This run uses the ASAP7 PDK with modified .lib files. The gates' delay, capacitance and power values were changed, so the results differ from those of the original ASAP7. The other PDK files (.lef, .gds, wire RC) are unchanged.

<file path="config.mk">
export PLATFORM = asap7
export DESIGN_NAME = freq_gate_ctrl_flat
export DESIGN_NICKNAME = d
export VERILOG_FILES = /design/src/rtl/freq_gate_ctrl_if.sv /design/src/rtl/freq_gate_ctrl.sv /design/src/flat_wrapper.sv
export SDC_FILE = /design/constraint.sdc
export NUM_CORES = 1
export LEC_CHECK = 0
export ABC_AREA = 1
export BUFFER_PORTS_ARGS = -buffer_cell BUFx2_ASAP7_75t_R
export CAP_MARGIN = 20
export CORE_MARGIN = 1.5
export CORE_UTILIZATION = 44
export CORNER = TC
export DETAILED_ROUTE_END_ITERATION = 8
export GPL_TIMING_DRIVEN = 0
export PLACE_DENSITY_LB_ADDON = 0.08
export SYNTH_ARGS = -nofsm -noshare
export SYNTH_HDL_FRONTEND = slang
export SYNTH_SLANG_ARGS = --single-unit
export TC_NLDM_LIB_FILES = /design/modified/asap7sc7p5t_AO_RVT_TT_nldm_211120.lib /design/modified/asap7sc7p5t_INVBUF_RVT_TT_nldm_220122.lib /design/modified/asap7sc7p5t_OA_RVT_TT_nldm_211120.lib /design/modified/asap7sc7p5t_SIMPLE_RVT_TT_nldm_211120.lib /design/modified/asap7sc7p5t_SEQ_RVT_TT_nldm_220123.lib
</file>
<file path="constraint.sdc">
# times in ps, capacitances in fF
create_clock -name clk_in -period 320 [get_ports clk_in]
set_clock_uncertainty 10 [all_clocks]
set_input_delay 0 -clock clk_in [delete_from_list [all_inputs] [get_ports clk_in]]
set_output_delay 0 -clock clk_in [all_outputs]
set_load 0.5 [all_outputs]
</file>
<file path="src/rtl/freq_gate_ctrl_if.sv">
// Result handshake between the gate controller and the display formatter.
// The controller drives the latched result; the consumer answers with ready.
interface freq_gate_ctrl_if #(
    parameter int DIGITS_NUM = 6
);
    logic [4*DIGITS_NUM-1:0] result_out;
    logic                    overflow_out;
    logic                    result_valid_out;
    logic                    result_ready_in;
    logic                    dropped_out;

    modport master (
        output result_out,
        output overflow_out,
        output result_valid_out,
        output dropped_out,
        input  result_ready_in
    );

    modport slave (
        input  result_out,
        input  overflow_out,
        input  result_valid_out,
        input  dropped_out,
        output result_ready_in
    );
endinterface

</file>
<file path="src/rtl/freq_gate_ctrl.sv">
// Frequency-counter gate controller: synchronises the measured signal, gates
// count enables into a fixed window and hands the latched BCD result onward.
module freq_gate_ctrl #(
    parameter int DIGITS_NUM  = 6,
    parameter int GATE_CYCLES = 50000000,
    parameter int GATE_W      = 32
) (
    input  logic                    clk_in,
    input  logic                    reset_in,
    input  logic                    run_in,
    input  logic                    signal_in,
    output logic                    counter_clear_out,
    output logic                    counter_enable_out,
    input  logic [4*DIGITS_NUM-1:0] digits_in,
    input  logic                    carry_in,
    output logic                    gate_active_out,
    freq_gate_ctrl_if.master        res
);

    typedef enum logic [2:0] {
        IDLE,
        CLEAR,
        GATE,
        SETTLE,
        LATCH
    } state_t;

    localparam logic [GATE_W-1:0] GATE_LAST = GATE_W'(GATE_CYCLES - 1);

    state_t            state;
    state_t            state_next;
    logic              s1;
    logic              s2;
    logic              s3;
    logic              sig_edge;
    logic [GATE_W-1:0] gate_cnt;
    logic              settle_cnt;
    logic              sticky_ovf;

    assign sig_edge = s2 & ~s3;

    always_ff @(posedge clk_in) begin
        if (!reset_in) begin
            state <= IDLE;
        end else begin
            state <= state_next;
        end
    end

    // Dropping run_in aborts from any state; the abort overrides every transition.
    always_comb begin
        state_next        = state;
        counter_clear_out = 1'b0;
        gate_active_out   = 1'b0;
        case (state)
            IDLE: begin
                if (run_in) begin
                    state_next = CLEAR;
                end
            end
            CLEAR: begin
                counter_clear_out = 1'b1;
                state_next        = GATE;
            end
            GATE: begin
                gate_active_out = 1'b1;
                if (gate_cnt == GATE_LAST) begin
                    state_next = SETTLE;
                end
            end
            SETTLE: begin
                if (settle_cnt) begin
                    state_next = LATCH;
                end
            end
            LATCH: begin
                state_next = CLEAR;
            end
            default: begin
                state_next = IDLE;
            end
        endcase
        if (!run_in) begin
            state_next = IDLE;
        end
    end

    always_ff @(posedge clk_in) begin
        if (!reset_in) begin
            s1                   <= 1'b0;
            s2                   <= 1'b0;
            s3                   <= 1'b0;
            counter_enable_out   <= 1'b0;
            gate_cnt             <= '0;
            settle_cnt           <= 1'b0;
            sticky_ovf           <= 1'b0;
            res.result_out       <= '0;
            res.overflow_out     <= 1'b0;
            res.result_valid_out <= 1'b0;
            res.dropped_out      <= 1'b0;
        end else begin
            s1 <= signal_in;
            s2 <= s1;
            s3 <= s2;

            // The enable of the last gate cycle lands in SETTLE, which is why SETTLE exists.
            counter_enable_out <= sig_edge && (state == GATE) && run_in;

            if (state == CLEAR) begin
                gate_cnt <= '0;
            end else if (state == GATE) begin
                gate_cnt <= gate_cnt + 1'b1;
            end

            settle_cnt <= (state == SETTLE) ? ~settle_cnt : 1'b0;

            if (state == CLEAR) begin
                sticky_ovf <= 1'b0;
            end else if (carry_in && (state == GATE || state == SETTLE || state == LATCH)) begin
                sticky_ovf <= 1'b1;
            end

            // A pending result still unaccepted at LATCH is overwritten and reported as dropped.
            res.dropped_out <= 1'b0;
            if (state == LATCH && run_in) begin
                res.result_out       <= digits_in;
                res.overflow_out     <= sticky_ovf | carry_in;
                res.result_valid_out <= 1'b1;
                res.dropped_out      <= res.result_valid_out & ~res.result_ready_in;
            end else if (res.result_valid_out && res.result_ready_in) begin
                res.result_valid_out <= 1'b0;
            end
        end
    end

endmodule
</file>
<file path="src/flat_wrapper.sv">
// flat-port wrapper written by rule: the top's interface ports become plain ports
module freq_gate_ctrl_flat 
#(
    parameter int DIGITS_NUM  = 6,
    parameter int GATE_CYCLES = 50000000,
    parameter int GATE_W      = 32
)
  (clk_in, reset_in, run_in, signal_in, counter_clear_out, counter_enable_out, digits_in, carry_in, gate_active_out, res_result_out, res_overflow_out, res_result_valid_out, res_dropped_out, res_result_ready_in);
  freq_gate_ctrl_if #(.DIGITS_NUM(DIGITS_NUM)) res_i ();
  input  logic clk_in;
  input  logic reset_in;
  input  logic run_in;
  input  logic signal_in;
  output logic counter_clear_out;
  output logic counter_enable_out;
  input  logic [4*DIGITS_NUM-1:0] digits_in;
  input  logic carry_in;
  output logic gate_active_out;
  output wire logic [$bits(res_i.result_out)-1:0] res_result_out;
  output wire logic [$bits(res_i.overflow_out)-1:0] res_overflow_out;
  output wire logic [$bits(res_i.result_valid_out)-1:0] res_result_valid_out;
  output wire logic [$bits(res_i.dropped_out)-1:0] res_dropped_out;
  input wire logic [$bits(res_i.result_ready_in)-1:0] res_result_ready_in;
  assign res_result_out = res_i.result_out;
  assign res_overflow_out = res_i.overflow_out;
  assign res_result_valid_out = res_i.result_valid_out;
  assign res_dropped_out = res_i.dropped_out;
  assign res_i.result_ready_in = res_result_ready_in;
  freq_gate_ctrl #(.DIGITS_NUM(DIGITS_NUM), .GATE_CYCLES(GATE_CYCLES), .GATE_W(GATE_W)) u_core (.clk_in(clk_in), .reset_in(reset_in), .run_in(run_in), .signal_in(signal_in), .counter_clear_out(counter_clear_out), .counter_enable_out(counter_enable_out), .digits_in(digits_in), .carry_in(carry_in), .gate_active_out(gate_active_out), .res(res_i));
endmodule
</file>
<file path="asap7_excerpts/config.mk">
# Some lines of asap7/config.mk
# A value set with ?= is a default, which the design's own settings replace.
export DONT_USE_CELLS          = *x1p*_ASAP7* *xp*_ASAP7*
export DONT_USE_CELLS          += SDF* ICG*
export MIN_ROUTING_LAYER       ?= M2
export MIN_CLK_ROUTING_LAYER   ?= M4
export MAX_ROUTING_LAYER       ?= M7
</file>
<file path="asap7_excerpts/tech.lef">
# Some lines of asap7/lef/asap7_tech_1x_201209.lef
LAYER M2
  TYPE ROUTING ;
  DIRECTION HORIZONTAL ;
  WIDTH 0.018 ;
  PITCH 0.045 0.036 ;
END M2
LAYER M3
  TYPE ROUTING ;
  DIRECTION VERTICAL ;
  PITCH 0.036 ;
  WIDTH 0.018 ;
END M3
LAYER M4
  TYPE ROUTING ;
  DIRECTION HORIZONTAL ;
  PITCH 0.048 ;
  WIDTH 0.024 ;
END M4
LAYER M5
  TYPE ROUTING ;
  DIRECTION VERTICAL ;
  PITCH 0.048 ;
  WIDTH 0.024 ;
END M5
LAYER M6
  TYPE ROUTING ;
  DIRECTION HORIZONTAL ;
  PITCH 0.064 ;
  WIDTH 0.032 ;
END M6
LAYER M7
  TYPE ROUTING ;
  DIRECTION VERTICAL ;
  PITCH 0.064 ;
  WIDTH 0.032 ;
  TYPE ROUTING ;
  DIRECTION VERTICAL ;
END M7
# Some lines of asap7/lef/asap7sc7p5t_28_R_1x_220121a.lef
SITE asap7sc7p5t
  CLASS CORE ;
  SIZE 0.054 BY 0.270 ;
END asap7sc7p5t
</file>
<file path="asap7_excerpts/setRC.tcl">
# Some lines of asap7/setRC.tcl
# kohm/um and fF/um, for estimates until the routed wires are extracted.
set_layer_rc -layer M2 -resistance 4.62311E-02 -capacitance 1.84542E-01
set_layer_rc -layer M3 -resistance 3.63251E-02 -capacitance 1.53955E-01
set_layer_rc -layer M4 -resistance 2.03083E-02 -capacitance 1.89434E-01
set_layer_rc -layer M5 -resistance 1.93005E-02 -capacitance 1.71593E-01
set_layer_rc -layer M6 -resistance 1.18619E-02 -capacitance 1.76146E-01
set_layer_rc -layer M7 -resistance 1.25311E-02 -capacitance 1.47030E-01
set_wire_rc -signal -resistance 3.23151E-02 -capacitance 1.73323E-01
set_wire_rc -clock -resistance 5.13971E-02 -capacitance 1.44549E-01
</file>
<file path="asap7_excerpts/modified/cells.lib">
/* modified .lib (not the original values) */
/* An excerpt, not the whole library; the values are the modified ones that the flow read. Cells:
   for some kinds of gate, the type with the most instances after synthesis (run 1). It also covers
   part of the worst setup path after layout (run 1). Delay tables are given for some arcs of that
   path, cut to the rows and columns near its slews and loads. Further tables are examples, with
   their first few index points only. Units and nominal conditions, the same in each file, are given
   once. Other cells, attributes and tables are omitted. */
/* /design/modified/asap7sc7p5t_AO_RVT_TT_nldm_211120.lib (modified) */
library (asap7sc7p5t_AO_RVT_TT_nldm_211120) {
  delay_model : table_lookup;
  capacitive_load_unit (1,ff);
  leakage_power_unit : "1pW";
  time_unit : "1ps";
  voltage_unit : "1V";
  input_threshold_pct_fall : 50;
  input_threshold_pct_rise : 50;
  nom_voltage : 0.7;
  output_threshold_pct_fall : 50;
  output_threshold_pct_rise : 50;
  slew_lower_threshold_pct_fall : 10;
  slew_lower_threshold_pct_rise : 10;
  slew_upper_threshold_pct_fall : 90;
  slew_upper_threshold_pct_rise : 90;
  lu_table_template (delay_template_7x7_x1) {
    variable_1 : input_net_transition;
    variable_2 : total_output_net_capacitance;
  }
  cell (AOI21x1_ASAP7_75t_R) {
    area : 0.11664;
    leakage_power () {
      value : 100.298;
    }
    pin (Y) {
      direction : output;
      function : "(!A1 * !B) + (!A2 * !B)";
      timing () {
        related_pin : "A1";
        timing_sense : negative_unate;
        timing_type : combinational;
        cell_rise (delay_template_7x7_x1) {
          index_1 ("5, 10");
          index_2 ("0.36, 0.72");
          values ( \
            "7.07263, 8.3953", \
            "8.1522, 9.46232" \
          );
        }
      }
    }
    pin (A1) {
      direction : input;
      capacitance : 0.801014;
    }
    pin (A2) {
      direction : input;
      capacitance : 0.693568;
    }
    pin (B) {
      direction : input;
      capacitance : 0.816746;
    }
  }
}
/* /design/modified/asap7sc7p5t_INVBUF_RVT_TT_nldm_220122.lib (modified) */
library (asap7sc7p5t_INVBUF_RVT_TT_nldm_211120) {
  lu_table_template (delay_template_7x7_x1) {
    variable_1 : input_net_transition;
    variable_2 : total_output_net_capacitance;
  }
  cell (BUFx2_ASAP7_75t_R) {
    area : 0.0729;
    leakage_power () {
      value : 79.1271;
    }
    pin (Y) {
      direction : output;
      function : "A";
      timing () {
        related_pin : "A";
        timing_sense : positive_unate;
        timing_type : combinational;
        cell_rise (delay_template_7x7_x1) {
          index_1 ("40, 80");
          index_2 ("5.76, 11.52");
          values ( \
            "45.6612, 59.8726", \
            "54.8764, 69.1643" \
          );
        }
      }
    }
    pin (A) {
      direction : input;
      capacitance : 0.470166;
    }
  }
  cell (INVx1_ASAP7_75t_R) {
    area : 0.04374;
    leakage_power () {
      value : 36.3227;
    }
    pin (Y) {
      direction : output;
      function : "!A";
      timing () {
        related_pin : "A";
        timing_sense : negative_unate;
        timing_type : combinational;
        cell_rise (delay_template_7x7_x1) {
          index_1 ("5, 10");
          index_2 ("0.72, 1.44, 2.88");
          values ( \
            "6.14736, 8.75871, 13.8622", \
            "7.74243, 10.3382, 15.4085" \
          );
        }
      }
    }
    pin (A) {
      direction : input;
      capacitance : 0.477345;
    }
  }
}
/* /design/modified/asap7sc7p5t_OA_RVT_TT_nldm_211120.lib (modified) */
library (asap7sc7p5t_OA_RVT_TT_nldm_211120) {
  lu_table_template (delay_template_7x7_x1) {
    variable_1 : input_net_transition;
    variable_2 : total_output_net_capacitance;
  }
  power_lut_template (power_template_7x7_x1) {
    variable_1 : input_transition_time;
    variable_2 : total_output_net_capacitance;
  }
  cell (OA21x2_ASAP7_75t_R) {
    area : 0.10206;
    leakage_power () {
      value : 106.693;
    }
    pin (Y) {
      direction : output;
      function : "(A1 * B) + (A2 * B)";
      timing () {
        related_pin : "A1";
        timing_sense : positive_unate;
        timing_type : combinational;
        cell_rise (delay_template_7x7_x1) {
          index_1 ("40, 80");
          index_2 ("1.44, 2.88");
          values ( \
            "20.7377, 23.1782", \
            "25.8006, 28.3067" \
          );
        }
      }
      internal_power () {
        related_pin : "B";
        when : "(!A1 * A2)";
        rise_power (power_template_7x7_x1) {
          index_1 ("5, 10, 20");
          index_2 ("1.44, 2.88, 5.76");
          values ( \
            "0.226554, 0.237502, 0.24861", \
            "0.221724, 0.232342, 0.243734", \
            "0.216266, 0.221182, 0.233554" \
          );
        }
      }
    }
    pin (A1) {
      direction : input;
      capacitance : 0.482575;
    }
    pin (A2) {
      direction : input;
      capacitance : 0.508855;
    }
    pin (B) {
      direction : input;
      capacitance : 0.498209;
    }
  }
}
/* /design/modified/asap7sc7p5t_SIMPLE_RVT_TT_nldm_211120.lib (modified) */
library (asap7sc7p5t_SIMPLE_RVT_TT_nldm_211120) {
  lu_table_template (delay_template_7x7_x1) {
    variable_1 : input_net_transition;
    variable_2 : total_output_net_capacitance;
  }
  power_lut_template (power_template_7x7_x1) {
    variable_1 : input_transition_time;
    variable_2 : total_output_net_capacitance;
  }
  cell (AND3x1_ASAP7_75t_R) {
    area : 0.08748;
    leakage_power () {
      value : 101.768;
    }
    pin (Y) {
      direction : output;
      function : "(A * B * C)";
      timing () {
        related_pin : "A";
        timing_sense : positive_unate;
        timing_type : combinational;
        cell_rise (delay_template_7x7_x1) {
          index_1 ("5, 10");
          index_2 ("0.72, 1.44, 2.88");
          values ( \
            "22.1222, 25.9425, 32.4757", \
            "23.431, 27.299, 33.7572" \
          );
        }
      }
    }
    pin (A) {
      direction : input;
      capacitance : 0.566165;
    }
    pin (B) {
      direction : input;
      capacitance : 0.530894;
    }
    pin (C) {
      direction : input;
      capacitance : 0.530198;
    }
  }
  cell (NAND2x1_ASAP7_75t_R) {
    area : 0.08748;
    leakage_power () {
      value : 94.8849;
    }
    pin (Y) {
      direction : output;
      function : "(!A) + (!B)";
    }
    pin (A) {
      direction : input;
      capacitance : 0.980281;
    }
    pin (B) {
      direction : input;
      capacitance : 0.980428;
    }
  }
  cell (NAND2x2_ASAP7_75t_R) {
    area : 0.1458;
    pin (Y) {
      direction : output;
      function : "(!A) + (!B)";
      timing () {
        related_pin : "B";
        timing_sense : negative_unate;
        timing_type : combinational;
        cell_rise (delay_template_7x7_x1) {
          index_1 ("40, 80");
          index_2 ("5.76, 11.52, 23.04");
          values ( \
            "32.4887, 45.3727, 70.0213", \
            "44.1823, 60.483, 86.2665" \
          );
        }
      }
    }
    pin (A) {
      direction : input;
      capacitance : 1.90283;
    }
    pin (B) {
      direction : input;
      capacitance : 2.01912;
    }
  }
  cell (NOR2x1_ASAP7_75t_R) {
    area : 0.08748;
    leakage_power () {
      value : 54.9821;
    }
    pin (Y) {
      direction : output;
      function : "(!A * !B)";
      timing () {
        related_pin : "B";
        timing_sense : negative_unate;
        timing_type : combinational;
        cell_fall (delay_template_7x7_x1) {
          index_1 ("20, 40");
          index_2 ("2.88, 5.76, 11.52");
          values ( \
            "21.059, 31.0569, 50.9", \
            "27.7766, 38.5774, 58.3725" \
          );
        }
      }
      internal_power () {
        related_pin : "B";
        rise_power (power_template_7x7_x1) {
          index_1 ("5, 10");
          index_2 ("0.72, 1.44, 2.88");
          values ( \
            "0.260012, 0.265108, 0.26877", \
            "0.251769, 0.25961, 0.261785" \
          );
        }
      }
    }
    pin (A) {
      direction : input;
      capacitance : 0.991346;
    }
    pin (B) {
      direction : input;
      capacitance : 1.00701;
    }
  }
  cell (OR3x1_ASAP7_75t_R) {
    area : 0.08748;
    leakage_power () {
      value : 67.1748;
    }
    pin (Y) {
      direction : output;
      function : "(A) + (B) + (C)";
      timing () {
        related_pin : "A";
        timing_sense : positive_unate;
        timing_type : combinational;
        cell_rise (delay_template_7x7_x1) {
          index_1 ("5, 10, 20");
          index_2 ("0.72, 1.44, 2.88");
          values ( \
            "14.3691, 17.6742, 23.9552", \
            "16.1788, 19.4777, 25.7686", \
            "19.2838, 22.5907, 28.8885" \
          );
        }
      }
    }
    pin (A) {
      direction : input;
      capacitance : 0.508698;
    }
    pin (B) {
      direction : input;
      capacitance : 0.475633;
    }
    pin (C) {
      direction : input;
      capacitance : 0.475879;
    }
  }
  cell (XOR2x1_ASAP7_75t_R) {
    area : 0.17496;
    leakage_power () {
      value : 157.808;
    }
    pin (Y) {
      direction : output;
      function : "(A * !B) + (!A * B)";
      timing () {
        related_pin : "A";
        timing_sense : positive_unate;
        timing_type : combinational;
        when : "!B";
        cell_rise (delay_template_7x7_x1) {
          index_1 ("5, 10, 20");
          index_2 ("0.72, 1.44");
          values ( \
            "13.064, 15.4601", \
            "14.3635, 16.7127", \
            "16.8067, 19.1324" \
          );
        }
      }
    }
    pin (A) {
      direction : input;
      capacitance : 1.38229;
    }
    pin (B) {
      direction : input;
      capacitance : 1.38555;
    }
  }
}
/* /design/modified/asap7sc7p5t_SEQ_RVT_TT_nldm_220123.lib (modified) */
library (asap7sc7p5t_SEQ_RVT_TT_nldm_220123) {
  lu_table_template (delay_template_7x7) {
    variable_1 : input_net_transition;
    variable_2 : total_output_net_capacitance;
  }
  power_lut_template (passive_power_template_7x1) {
    variable_1 : input_transition_time;
  }
  cell (DFFHQNx1_ASAP7_75t_R) {
    area : 0.2916;
    leakage_power () {
      value : 124.058;
    }
    pin (QN) {
      direction : output;
      function : "IQN";
    }
    pin (CLK) {
      direction : input;
      capacitance : 0.460494;
      internal_power () {
        when : "(!D * !QN)";
        fall_power (passive_power_template_7x1) {
          index_1 ("5, 10, 20");
          values ( \
            "0.608267, 0.604629, 0.598376" \
          );
        }
      }
    }
    pin (D) {
      direction : input;
      capacitance : 0.542057;
    }
    ff (IQN,IQNN) {
      clocked_on : "CLK";
      next_state : "!D";
    }
  }
  cell (DFFHQNx2_ASAP7_75t_R) {
    area : 0.30618;
    pin (QN) {
      direction : output;
      function : "IQN";
      timing () {
        related_pin : "CLK";
        timing_sense : non_unate;
        timing_type : rising_edge;
        cell_fall (delay_template_7x7) {
          index_1 ("20, 40");
          index_2 ("2.88, 5.76");
          values ( \
            "84.3842, 96.0318", \
            "91.4011, 103.053" \
          );
        }
      }
    }
    pin (CLK) {
      direction : input;
      capacitance : 0.460613;
    }
    pin (D) {
      direction : input;
      capacitance : 0.542258;
    }
    ff (IQN,IQNN) {
      clocked_on : "CLK";
      next_state : "!D";
    }
  }
}
</file>
(results with the modified .lib)
* Use of the excerpt's cells after synthesis (run 1)
** Instances and area
- INVx1 :: count 75, total area 3.280 µm²
- DFFHQNx1 :: count 68, total area 19.829 µm²
- OA21x2 :: count 63, total area 6.430 µm²
- NOR2x1 :: count 53, total area 4.636 µm²
- NAND2x1 :: count 34, total area 2.974 µm²
- AOI21x1 :: count 20, total area 2.333 µm²
- AND3x1 :: count 16, total area 1.400 µm²
- BUFx2 :: count 13, total area 0.948 µm²
- NAND2x2 :: count 11, total area 1.604 µm²
- OR3x1 :: count 3, total area 0.262 µm²
- XOR2x1 :: count 1, total area 0.175 µm²
- types not in the excerpt (21) :: count 103, total area 13.064 µm²
- total :: count 460, total area 56.935 µm²

* Slew, load and delay along the final worst setup path (run 1)
Loads are pin plus wire capacitance. Wire resistance can move a delay away from a plain table lookup.
** Launch
- Path kind :: reg-to-reg
- Clock arrival at the launching flip-flop :: 78.2 ps
** Arc by arc
- DFFHQNx2 :: pins CLK->QN, edges rise->fall, input wire delay 0.0 ps, input transition 28.3 ps, fanout 5, load 5.55 fF, cell delay 97.6 ps, arrival at the output 175.7 ps
- NAND2x1 :: pins A->Y, edges fall->rise, input wire delay 1.0 ps, input transition 50.8 ps, fanout 2, load 1.63 fF, cell delay 31.2 ps, arrival at the output 208.0 ps
- NOR2x1 :: pins B->Y, edges rise->fall, input wire delay 0.1 ps, input transition 32.4 ps, fanout 3, load 3.98 fF, cell delay 29.1 ps, arrival at the output 237.2 ps
- NAND2x2 :: pins B->Y, edges fall->rise, input wire delay 0.3 ps, input transition 49.1 ps, fanout 9, load 6.54 fF, cell delay 36.6 ps, arrival at the output 274.0 ps
- BUFx2 :: pins A->Y, edges rise->rise, input wire delay 0.6 ps, input transition 44.9 ps, fanout 10, load 6.54 fF, cell delay 48.1 ps, arrival at the output 322.8 ps
- OA21x2 :: pins A1->Y, edges rise->rise, input wire delay 1.4 ps, input transition 42.3 ps, fanout 1, load 0.97 fF, cell delay 20.2 ps, arrival at the output 344.4 ps
- OA21x2 :: pins B->Y, edges rise->rise, input wire delay 0.2 ps, input transition 7.2 ps, fanout 1, load 1.11 fF, cell delay 14.1 ps, arrival at the output 358.6 ps
** End of the path
- Arrival :: 358.8 ps
- Required time :: 376.4 ps
- Setup slack :: 17.6 ps

(results with the modified .lib)
==> results.md, run 1 <==
* Status: complete, no violations
* Yosys Warn Count at 1
* Clock-pin slew on the worst setup and hold paths at 28 ps
* DRC errors left at 0
* CTS root buf: BUFx4
* Mean Syn Cell Area at 0.124 um^2
* M3 Wirelength at 656 um
* Relative slew slack at 0.763
* Max Cap Viol at 0
* Via count at 4,366
* Clk Latency, worst-skew pair at 79 ps
* PortBufs at 59
* Tcrit/Tclk final at 0.945
* Nets at 675
* Setup ws final at 17.6 ps
* Internal at 0.000387 W
* Synth cell types at 32
* Area Overhead vs Synth at 29.2%
* Max-slew violation count at 0
* DRT M2 WL at 470 um
* Synth Cell Area at 56.9 um^2
* Number of synthesized register bits at 68
* Final setup fails at 0
* Cell Rows at 41
* First-pass GRT wire length at 2080 um
* Hold EP: u_core.gate_cnt[0]$_SDFFE_PP0P_
* Reg2reg end: u_core.res.result_out[14]$_SDFFE_PN0P_
* Syn_nets at 490
* Final hold slack at 5.67 ps
* Htree depth at 3
* Hold path start: reset_in
* Actual slew at the worst max-slew pin at 75.8 ps
* Gr usage total at 0.0769
* Die area at 207 um^2
* Clock power share at 0.347
* TNS Setup at 0 ps
* Crit path max fanout at 10
* TritonCTS clock tree: built
* Core area at 126 um^2
* Final WL at 1260 um
* Longest Clk Path Bufs at 2
* Drt initial violations at 53
* Setup crit start: u_core.state[0]$_SDFFE_PN0P_
* Post-CTS setup buffers at 0
* Part of the power in registers at 0.528
* Worst path required time at 376 ps
* Antenna Nets Post-Route at 0
* M4 wire length at 108 um
* Overflow left after global routing at 0
* TritonCTS Sinks at 68
* HP Class: in -> reg
* Chip width at 14.4 um
* GP Congestion at 0.516
* DP Worst Slack at 22.6 ps
* First drt pass iteration count at 3
* Ant. Diodes at 0
* Initial Util at 0.454
* FF-to-FF setup slack at 18 ps
* WS Path Type: reg -> reg
* Switching Fraction at 0.233
* Path depth of the worst reg2reg path at 6
* Final hold violations at 0
* Fraction of layout cells with a size suffix above 1 at 0.480
* Peak VDD IR at 3.65 mV
* Gate power share at 0.125
* Setup crit end kind: register
* Max frequency at 3310 MHz
* Drt wl/cell at 1.72 um
* Leakage power at 42.3 nW
* CP startpoint kind: register
* Highest metal used: M5
* IO Count at 60
* Syn Inst Count at 460
* Min Tclk post-route at 302 ps
* Tot Pwr at 0.000505 W
* Die Span Y at 14.4 um
* RSZ-0062 raised after global routing: no
* Via-per-instance ratio at 5.96
* Post-DP HPWL at 880 um
* Net Sw Power at 0.000118 W
* FILL cells at 655
* Pwr Density at 6870 nW/um^2
* Vias in the first global route at 4,409
* Finished Core Util at 0.586
* Worst reg2reg path startpoint: u_core.state[0]$_SDFFE_PN0P_
* Sequential area share after synthesis at 0.348
* Cells on Worst Hold Path at 6
* Total CTS buffers at 9
* Crit path DAT at 359 ps
* Largest net degree at the start of global routing at 18
==> power by group through the flow <==
stage	Sequential (W)	Combinational [W]	Clock (W)
2_1_floorplan	0.000279	0.0000253	0
3_3_place_gp	0.000279	0.0000362	0
3_5_place_dp	0.000279	0.0000366	0
4_1_cts	0.000267	0.0000622	0.000178
5_1_grt	0.000267	0.0000658	0.000185
6_report	0.000267	0.0000630	0.000175
==> worst max path at each step <==
stage	endpoint	slack, ps	depth (start not counted)
6_report	u_core.res.result_out[14]$_SDFFE_PN0P_	18	6
5_1_grt	gate_active_out	2	3
4_1_cts	gate_active_out	3	3
3_5_place_dp	u_core.res.result_out[5]$_SDFFE_PN0P_	23	6
3_3_place_gp	u_core.res.result_out[5]$_SDFFE_PN0P_	25	6
2_1_floorplan	u_core.gate_cnt[16]$_SDFFE_PP0P_	48	7
==> metal layers <==
layer | global-route usage | up-vias
M7 | 0 | -
M6 | 0 | 0
M5 | 0.0153 | 0
M4 | 0.0390 | 33
M3 | 0.167 | 168
M2 | 0.151 | 2314
M1 | - | 1851
==> cell usage after synthesis <==
cell,instances,share of area
NOR2x2,9,0.023
DFFHQNx1,68,0.35
OR4x1,2,0.0036
NAND3x2,1,0.0051
AND3x1,16,0.025
XOR2x2,1,0.0028
BUFx2,13,0.017
OA21x2,63,0.11
INVx1,75,0.058
XOR2x1,1,0.0031
AOI211x1,3,0.0092
AO21x1,13,0.020
OR3x1,3,0.0046
AND2x2,5,0.0077
BUFx12f,1,0.0046
NOR3x1,7,0.020
AOI21x1,20,0.041
NAND2x1,34,0.052
AOI221x1,1,0.0036
BUFx6f,3,0.0077
AND4x1,14,0.025
NAND2x2,11,0.028
OAI21x1,20,0.041
OA31x2,1,0.0038
INVx2,4,0.0041
BUFx3,2,0.0031
OA211x2,3,0.0061
NOR3x2,2,0.010
BUFx4f,1,0.0020
INVx4,1,0.0015
NAND3x1,9,0.025
NOR2x1,53,0.081
==> kinds of logic (layout without fill, tap and decap cells) <==
logic type	count (synthesis)	after routing	share of synthesized area
compound gates	124	124	0.238
xor+xnor	2	2	0.00589
buf+inv	100	290	0.0973
flops	68	68	0.348
simple gates	166	166	0.311
==> stage by stage <==
stage / instances / instance area (um^2)
final: 732 / 73.6
after global routing: 732 / 73.6
after floorplan: 460 / 56.9
after CTS: 732 / 73.6
after detailed placement: 601 / 63.6
after global placement: 601 / 63.6
==> critical path, cell delays in order (launching register included) <==
cell and delay [ps]:
DFFHQNx2 98, NAND2x1 31, NOR2x1 29, NAND2x2 37, BUFx2 48, OA21x2 20, OA21x2 14
==> placed cells by master (no fill, tap or decap), types with 4 or more instances in the layout <==
master	synthesis	final
AND3x1	16	16
AND2x2	5	5
AOI21x1	20	20
BUFx2	13	187
AO21x1	13	13
NAND2x1	34	34
INVx2	4	4
OAI21x1	20	20
BUFx4	0	9
NOR2x2	9	9
AND4x1	14	14
OA21x2	63	63
NAND2x2	11	11
INVx1	75	75
NOR2x1	53	53
DFFHQNx1	68	67
NOR3x1	7	7
NAND3x1	9	9
==> sequential cells by signal, summed over array words and instances, names as in the netlist <==
register / flops
u_core.sticky_ovf: 1
u_core.gate_cnt: 32
u_core.s2: 1
u_core.settle_cnt: 1
u_core.res.overflow_out: 1
u_core.counter_enable_out: 1
u_core.res.dropped_out: 1
u_core.res.result_out: 24
u_core.state: 3
u_core.s3: 1
u_core.res.result_valid_out: 1
u_core.s1: 1
==> final cells by class <==
cell class / instances / area (um^2) / area share
Clock inverter: 7 / 0.612 / 0.00832
Inverter: 80 / 3.62 / 0.0491
Timing Repair Buffer: 175 / 12.8 / 0.173
Tap cell: 82 / 2.39 / 0.0325
Sequential cell: 68 / 19.8 / 0.270
Clock buffer: 9 / 0.919 / 0.0125
Multi-Input combinational cell: 292 / 31.6 / 0.429
Buffer: 19 / 1.87 / 0.0254
==> what timing repair did <==
item	4_1_cts	5_1_grt
endpoints found under the hold margin	55	0
cloned	0	0
setup endpoints to repair	1	1
hold buffers	116	0
resized for setup	1	1
No activity file was read; power rests on OpenSTA's default activity.
==> run 2, diff against run 1 <==
--- a/config.mk
+++ b/config.mk
@@ -5,14 +5,15 @@
 export SDC_FILE = /design/constraint.sdc
 export NUM_CORES = 1
 export LEC_CHECK = 0
-export ABC_AREA = 1
 export BUFFER_PORTS_ARGS = -buffer_cell BUFx2_ASAP7_75t_R
 export CAP_MARGIN = 20
+export CORE_ASPECT_RATIO = 1.5
 export CORE_MARGIN = 1.5
 export CORE_UTILIZATION = 44
 export CORNER = TC
 export DETAILED_ROUTE_END_ITERATION = 8
 export GPL_TIMING_DRIVEN = 0
+export HOLD_SLACK_MARGIN = 15.0
 export PLACE_DENSITY_LB_ADDON = 0.08
 export SYNTH_ARGS = -nofsm -noshare
 export SYNTH_HDL_FRONTEND = slang
(results with the modified .lib)
==> run 2 against run 1 <==
  * Total power down 2.6%
  * Count of clock-buffer cells in the layout unchanged
  * The flow now finishes with violations (setup timing)
  * Largest power group unchanged
  * First-iteration DRC count is 21% higher
  * Register-to-register slack got worse by 42 ps
  * Combinational power decreased by 20%
==> results.md, run 2 <==
* WS Path Type: reg -> reg
* Gr usage total at 0.0750 (-0.00197)
* Setup crit end kind: register
* HP Class: in -> reg
* GP Congestion at 0.514 (-0.33%)
* Most common library cells after synthesis: DFFHQNx1, BUFx2, INVx1, OR3x1, NAND2x1
* Overflow left after global routing at 0 (unchanged)
* First drt pass iteration count at 4 (+1)
* Post-DP HPWL at 700 um (-20%)
* Synth Cell Area at 46.6 um^2 (-18%)
* Pwr Density at 7430 nW/um^2 (+8.2%)
* First-pass GRT wire length at 1750 um (-16%)
* Leakage power at 44.4 nW (+4.9%)
* Initial Util at 0.448 (-0.00516)
* Min Tclk post-route at 344 ps (+41.5 ps)
* Syn_nets at 395 (-19%)
* M3 Wirelength at 586 um (-11%)
* Htree depth at 3 (unchanged)
* Die area at 178 um^2 (-14%)
* PortBufs at 58 (-1.7%)
* Post-synth top area share at 0.425 (+0.0771)
* Antenna Nets Post-Route at 0 (unchanged)
* FF-to-FF setup slack at -24 ps (-42 ps)
* Chip width at 11.4 um (-21%)
* Core area at 104 um^2 (-17%)
* Crit path max fanout at 6 (-4)
* Mean Syn Cell Area at 0.128 um^2 (+3.2%)
* Main flop type after synthesis: DFFHQNx1
* Fin area at 66.2 um^2 (-10%)
* Clk Latency, worst-skew pair at 78 ps (about the same)
* Tot Pwr at 0.000492 W (-2.6%)
* Actual slew at the worst max-slew pin at 76.4 ps (+0.595 ps)
* Count leader, synth: DFFHQNx1
* Most used cell, CP: OR5x1
* Most common cell after layout, fill and taps aside: BUFx2
* Syn Inst Count at 365 (-21%)
* Worst path top cell family by delay: simple AND/OR/NAND/NOR gates
* CP max stage delay at 79 ps (-19 ps)
* DRT M2 WL at 412 um (-12%)
* Drt initial violations at 64 (+21%)
* Cell Rows at 46 (+12%)
* IO Count at 60 (unchanged)
* Ant. Diodes at 0 (unchanged)
* Final setup fails at 20 (+20)
* M4 wire length at 69 um (-36%)
* Failing checks: setup timing
* Setup ws final at -23.9 ps (-41.5 ps)
* Die Span Y at 15.6 um (+8.6%)
* Synth cell types at 24 (-25%)
* Sequential area share after synthesis at 0.425 (+0.0771)
* Final WL at 1110 um (-12%)
* Vias in the first global route at 3,707 (-16%)
* Crit path DAT at 398 ps (+39 ps)
* Number of synthesized register bits at 68 (unchanged)
* Via-per-instance ratio at 5.98 (+0.22%)
* Status: finished with violations
* DRC errors left at 0 (unchanged)
* Worst Path Buf+Inv at 1 (unchanged)
* Drt wl/cell at 1.65 um (-4.4%)
* TritonCTS clock tree: built
* Tcrit/Tclk final at 1.07 (+0.130)
* Nets at 608 (-9.9%)
* Critical path's slowest cell: DFFHQNx1
* Commonest non-fill, non-tap cells in the layout: BUFx2, DFFHQNx1, INVx1, OR3x1, NAND2x1
* Largest area contributor in the netlist: DFFHQNx1
* Max reg flops at 32 (unchanged)
* Relative slew slack at 0.761 (-0.00186)
* Total CTS buffers at 9 (unchanged)
* Longest Clk Path Bufs at 2 (unchanged)
* Final hold violations at 0 (unchanged)
* Biggest register: u_core.gate_cnt
* Crit-path cells: OR5x1 -> OR5x1 -> BUFx6f -> OR4x1 -> XOR2x2 -> AND2x4
* Yosys Warn Count at 1 (unchanged)
* Largest net degree at the start of global routing at 13 (-5)
* Area Overhead vs Synth at 42.1%
* Max-slew violation count at 0 (unchanged)
* Via count at 4,035 (-7.6%)
* Placed Area at 53.6 um^2 (-16%)
* Worst path required time at 374 ps (-2 ps)
* Max frequency at 2910 MHz (-12%)
* Fraction of layout cells with a size suffix above 1 at 0.568 (+0.0878)
* FILL cells at 541 (-17%)
* Clock-pin slew on the worst setup and hold paths at 30 ps (+2 ps)
* CTS root buf: BUFx4
* Peak VDD IR at 2.35 mV (-36%)
* Largest cells by area after synthesis: DFFHQNx1, OR3x1, BUFx2, NAND2x1, OA211x2
* CP startpoint kind: register
* Biggest regs: u_core.gate_cnt (32), u_core.res.result_out (24), u_core.state (3)
* TritonCTS Sinks at 68 (unchanged)
* RSZ-0062 raised after global routing: yes
* Max Cap Viol at 0 (unchanged)
* Synth async-reset ratio at 0 (unchanged)
## run 2: cell count changes after synthesis, sizes merged, moves of 13 or more
| cell | previous run | this run |
|---|---|---|
| OA21 | 63 | 2 |
| NOR2 | 62 | 2 |
| INV | 80 | 39 |
| OR3 | 3 | 38 |
| BUF | 20 | 47 |
| OA211 | 3 | 25 |
| AOI21 | 20 | 1 |
| AO21 | 13 | 0 |
| OR4 | 2 | 15 |
## run 2: cells by family (layout without fill, tap and decap cells)
family	count (synthesis)	count (layout)	synth area share
AO/OA/AOI/OAI	46	46	0.115
AND/OR/NAND/NOR	153	153	0.304
buffers and inverters	86	304	0.114
flip-flops	68	68	0.425
XOR/XNOR	12	12	0.0413
## run 2: power by group
group          internal [W]  switching (W)
Clock             0.0000802      0.0000956
Sequential         0.000266    0.000000483
Combinational     0.0000352      0.0000152
## run 2: per-stage QoR
stage               cells  utilization  setup TNS (ps)  worst slack [ps]  hold slack (ps)
floorplan             365            -           -40.0             -12.7            -10.1
global placement      515        0.515            -354             -44.8             14.4
detailed placement    515        0.515            -362             -44.1             14.8
CTS                   659        0.623            -309             -38.0            -7.89
global route          675        0.637            -386             -31.2             19.8
finish                675        0.637            -229             -23.9             21.7
## run 2: path summary, 6_finish.rpt
check | start | end | cells past startpoint
worst max register to register | u_core.gate_cnt[5]$_SDFFE_PP0P_ | u_core.gate_cnt[18]$_SDFFE_PP0P_ | 6
worst min register to register | u_core.s3$_SDFF_PN0_ | u_core.counter_enable_out$_SDFF_PN0_ | 1
worst max-delay path | u_core.gate_cnt[5]$_SDFFE_PP0P_ | u_core.gate_cnt[18]$_SDFFE_PP0P_ | 6
worst min-delay path | carry_in | u_core.res.overflow_out$_SDFFE_PN0P_ | 6
## run 2: cell type report
type / instances / area, um^2 / area share
plain buffers: 45 / 3.69 / 0.0557
clock buffers: 9 / 0.919 / 0.0139
clock inverters: 7 / 0.612 / 0.00925
well taps: 92 / 2.68 / 0.0405
multi-input cells: 211 / 21.5 / 0.325
flip-flops and latches: 68 / 19.8 / 0.300
inverters: 39 / 1.71 / 0.0258
repair buffers: 204 / 15.3 / 0.231
## run 2: repair_timing
item	in CTS	in global routing
hold buffers	111	11
hold endpoints to repair	54	6
setup buffers	18	6
gates resized for setup	3	8
endpoints found under the setup margin	21	44
pin swaps	15	9
## run 2: worst reg2reg max path: cells and delay by family (launching register included)
family                    cells  stage delay, ps
and+or+nand+nor               4             180
buffers and inverters         1              36
DFF                           1              79
xor gates and xnor gates      1              27
## run 2: layer usage
metal,share of wire,up-vias,track usage
M5,0.040,0,0.0344
M4,0.062,44,0.0151
M7,0,-,0
M2,0.37,2135,0.151
M3,0.53,205,0.162
M1,-,1651,-
M6,0,0,0
==> run 3, diff against run 2 <==
--- a/config.mk
+++ b/config.mk
@@ -7,8 +7,10 @@
 export LEC_CHECK = 0
 export BUFFER_PORTS_ARGS = -buffer_cell BUFx2_ASAP7_75t_R
 export CAP_MARGIN = 20
+export CELL_PAD_IN_SITES_DETAIL_PLACEMENT = 0
+export CELL_PAD_IN_SITES_GLOBAL_PLACEMENT = 1
 export CORE_ASPECT_RATIO = 1.5
-export CORE_MARGIN = 1.5
+export CORE_MARGIN = 2
 export CORE_UTILIZATION = 44
 export CORNER = TC
 export DETAILED_ROUTE_END_ITERATION = 8
(results with the modified .lib)
==> run 3 against run 2 <==
  * The run still ends with setup timing unresolved
  * Setup slack better by 8.7 ps
  * Largest power group unchanged
  * Total power down 0.94%
  * Count of clock-buffer cells in the layout up 2
  * Cell count up 1.5%
==> results.md, run 3 (synthesis results as in run 2) <==
* Cell Rows at 46 (unchanged)
* Max-slew violation count at 0 (unchanged)
* Final WL at 1150 um (+3.1%)
* Drt wl/cell at 1.67 um (+1.6%)
* M4 wire length at 69 um (unchanged)
* Final setup fails at 8 (-60%)
* Drt initial violations at 111 (+73%)
* Max frequency at 2980 MHz (+2.6%)
* TritonCTS Sinks at 68 (unchanged)
* Pwr Density at 7270 nW/um^2 (-2.2%)
* Final hold violations at 0 (unchanged)
* Hold EP: u_core.res.result_out[13]$_SDFFE_PN0P_
* Multi-input logic area at 21.5 um^2 (about the same)
* Relative slew slack at 0.775 (+0.0135)
* Clk Latency, worst-skew pair at 77 ps (about the same)
* Commonest non-fill, non-tap cells in the layout: BUFx2, DFFHQNx1, INVx1, BUFx3, OR3x1
* WS Path Type: reg -> reg
* CTS root buf: BUFx4
* Gr usage total at 0.0661 (-0.00885)
* Post-DP HPWL at 707 um (+0.99%)
* Setup ws final at -15.2 ps (+8.69 ps)
* Setup crit start: u_core.gate_cnt[5]$_SDFFE_PP0P_
* Worst path required time at 374 ps (about the same)
* Ant. Diodes at 0 (unchanged)
* First drt pass iteration count at 4 (unchanged)
* Area Overhead vs Synth at 43.9%
* M3 Wirelength at 580 um (-1.0%)
* Leakage power at 45.6 nW (+2.8%)
* DP Worst Slack at -33.2 ps (+10.8 ps)
* HP Class: in -> reg
* Vias in the first global route at 3,780 (+2.0%)
* Clock-pin slew on the worst setup and hold paths at 28 ps (-3 ps)
* PortBufs at 58 (unchanged)
* Crit path DAT at 389 ps (-9 ps)
* Actual slew at the worst max-slew pin at 72.1 ps (-4.33 ps)
* GP Congestion at 0.539 (+4.8%)
* Die Span Y at 16.6 um (+6.4%)
* IO Count at 60 (unchanged)
* Fraction of layout cells with a size suffix above 1 at 0.575 (+0.00729)
* Path depth of the worst reg2reg path at 6 (unchanged)
* CP startpoint kind: register
* Overflow left after global routing at 0 (unchanged)
* TritonCTS clock tree: built
* Nets at 618 (+1.6%)
* Most common cell after layout, fill and taps aside: BUFx2
* Biggest regs: u_core.gate_cnt (32), u_core.res.result_out (24), u_core.state (3)
* Max Cap Viol at 0 (unchanged)
* Htree depth at 3 (unchanged)
* Critical path's slowest cell: DFFHQNx1
* FILL cells at 531 (-1.8%)
* Tcrit/Tclk final at 1.05 (-0.0272)
* DRT M2 WL at 443 um (+7.5%)
* Crit-path cells: OR5x1 -> OR5x1 -> BUFx3 -> OR5x1 -> XOR2x2 -> AND2x2
* Total CTS buffers at 9 (unchanged)
* RSZ-0062 raised after global routing: yes
* Largest net degree at the start of global routing at 12 (-1)
* Worst reg2reg path startpoint: u_core.gate_cnt[5]$_SDFFE_PP0P_
* Max reg flops at 32 (unchanged)
* Min Tclk post-route at 335 ps (-8.69 ps)
* Via count at 4,046 (+0.27%)
* Crit path max fanout at 4 (-2)
* Reg area at 19.8 um^2 (about the same)
* Biggest register: u_core.gate_cnt
* Post-Layout Cell Count at 685 (+1.5%)
* Chip width at 12.4 um (+8.8%)
* Via-per-instance ratio at 5.91 (-1.2%)
* Reg2reg end: u_core.gate_cnt[28]$_SDFFE_PP0P_
* Most used cell, CP: OR5x1
* Peak VDD IR at 2.15 mV (-8.5%)
* Initial Util at 0.451 (+0.00291)
* Failing checks: setup timing
* Placed insts at 515 (unchanged)
* CP max stage delay at 78 ps (about the same)
* Core area at 103 um^2 (-0.64%)
* First-pass GRT wire length at 1790 um (+1.9%)
* Hold path start: digits_in[13]
* FF-to-FF setup slack at -15 ps (+9 ps)
* Longest Clk Path Bufs at 2 (unchanged)
* Status: finished with violations
* DRC errors left at 0 (unchanged)
* Die area at 206 um^2 (+16%)
* Antenna Nets Post-Route at 0 (unchanged)
* Setup crit end kind: register
* Cells on Worst Hold Path at 6 (unchanged)
==> run 3: repair_timing <==
| item | in CTS | in global routing |
|---|---|---|
| pin swaps | 10 | 12 |
| gates resized for setup | 5 | 6 |
| setup buffers | 27 | 9 |
| hold buffers | 112 | 9 |
| setup endpoints to repair | 20 | 40 |
| endpoints found under the hold margin | 40 | 6 |
==> run 3: worst max-delay path by stage <==
stage	slack (ps)	cells past startpoint	end
global route	-23	6	u_core.gate_cnt[28]$_SDFFE_PP0P_
detailed placement	-33	6	u_core.gate_cnt[18]$_SDFFE_PP0P_
CTS	-21	6	u_core.gate_cnt[18]$_SDFFE_PP0P_
global placement	-34	6	u_core.gate_cnt[18]$_SDFFE_PP0P_
finish	-15	6	u_core.gate_cnt[28]$_SDFFE_PP0P_
floorplan	-13	6	u_core.gate_cnt[18]$_SDFFE_PP0P_
==> run 3: metal layers <==
layer,track usage,share of wire,up-vias
M7,0,0,-
M6,0,0,0
M5,0.0281,0.045,0
M4,0.0172,0.060,47
M3,0.136,0.51,182
M2,0.138,0.39,2146
M1,-,-,1671
==> run 3: layout make-up <==
type                    count  area share
plain buffers              44      0.0533
clock buffers              11      0.0159
clock inverters             5     0.00609
inverters                  39      0.0254
multi-input cells         211       0.321
flip-flops and latches     68       0.296
well taps                  92      0.0400
repair buffers            215       0.243
==> run 3: report_power, final <==
| group | internal, W | switching [W] |
|---|---|---|
| logic | 0.0000350 | 0.0000154 |
| registers | 0.000266 | 0.000000466 |
| clock network | 0.0000823 | 0.0000888 |
==> run 3: per-stage QoR <==
step	util	total power, W	cell area [um^2]	hold slack (ps)	TNS (ps)
final	0.649	0.000488	67.1	18.0	-74.4
after global routing	0.649	0.000500	67.1	15.4	-141
after CTS	0.636	0.000486	65.7	-6.03	-65.5
after detailed placement	0.519	0.000298	53.6	15.0	-265
after global placement	0.519	0.000298	53.6	14.4	-268
after floorplan	-	0.000288	46.7	-10.1	-40.0
==> run 3: worst max-delay path, delay by kind of cell (launching register included) <==
family / cells / cell delay [ps]
AND/OR/NAND/NOR: 4 / 174
flip-flops: 1 / 78
buffers and inverters: 1 / 32
XOR/XNOR: 1 / 27
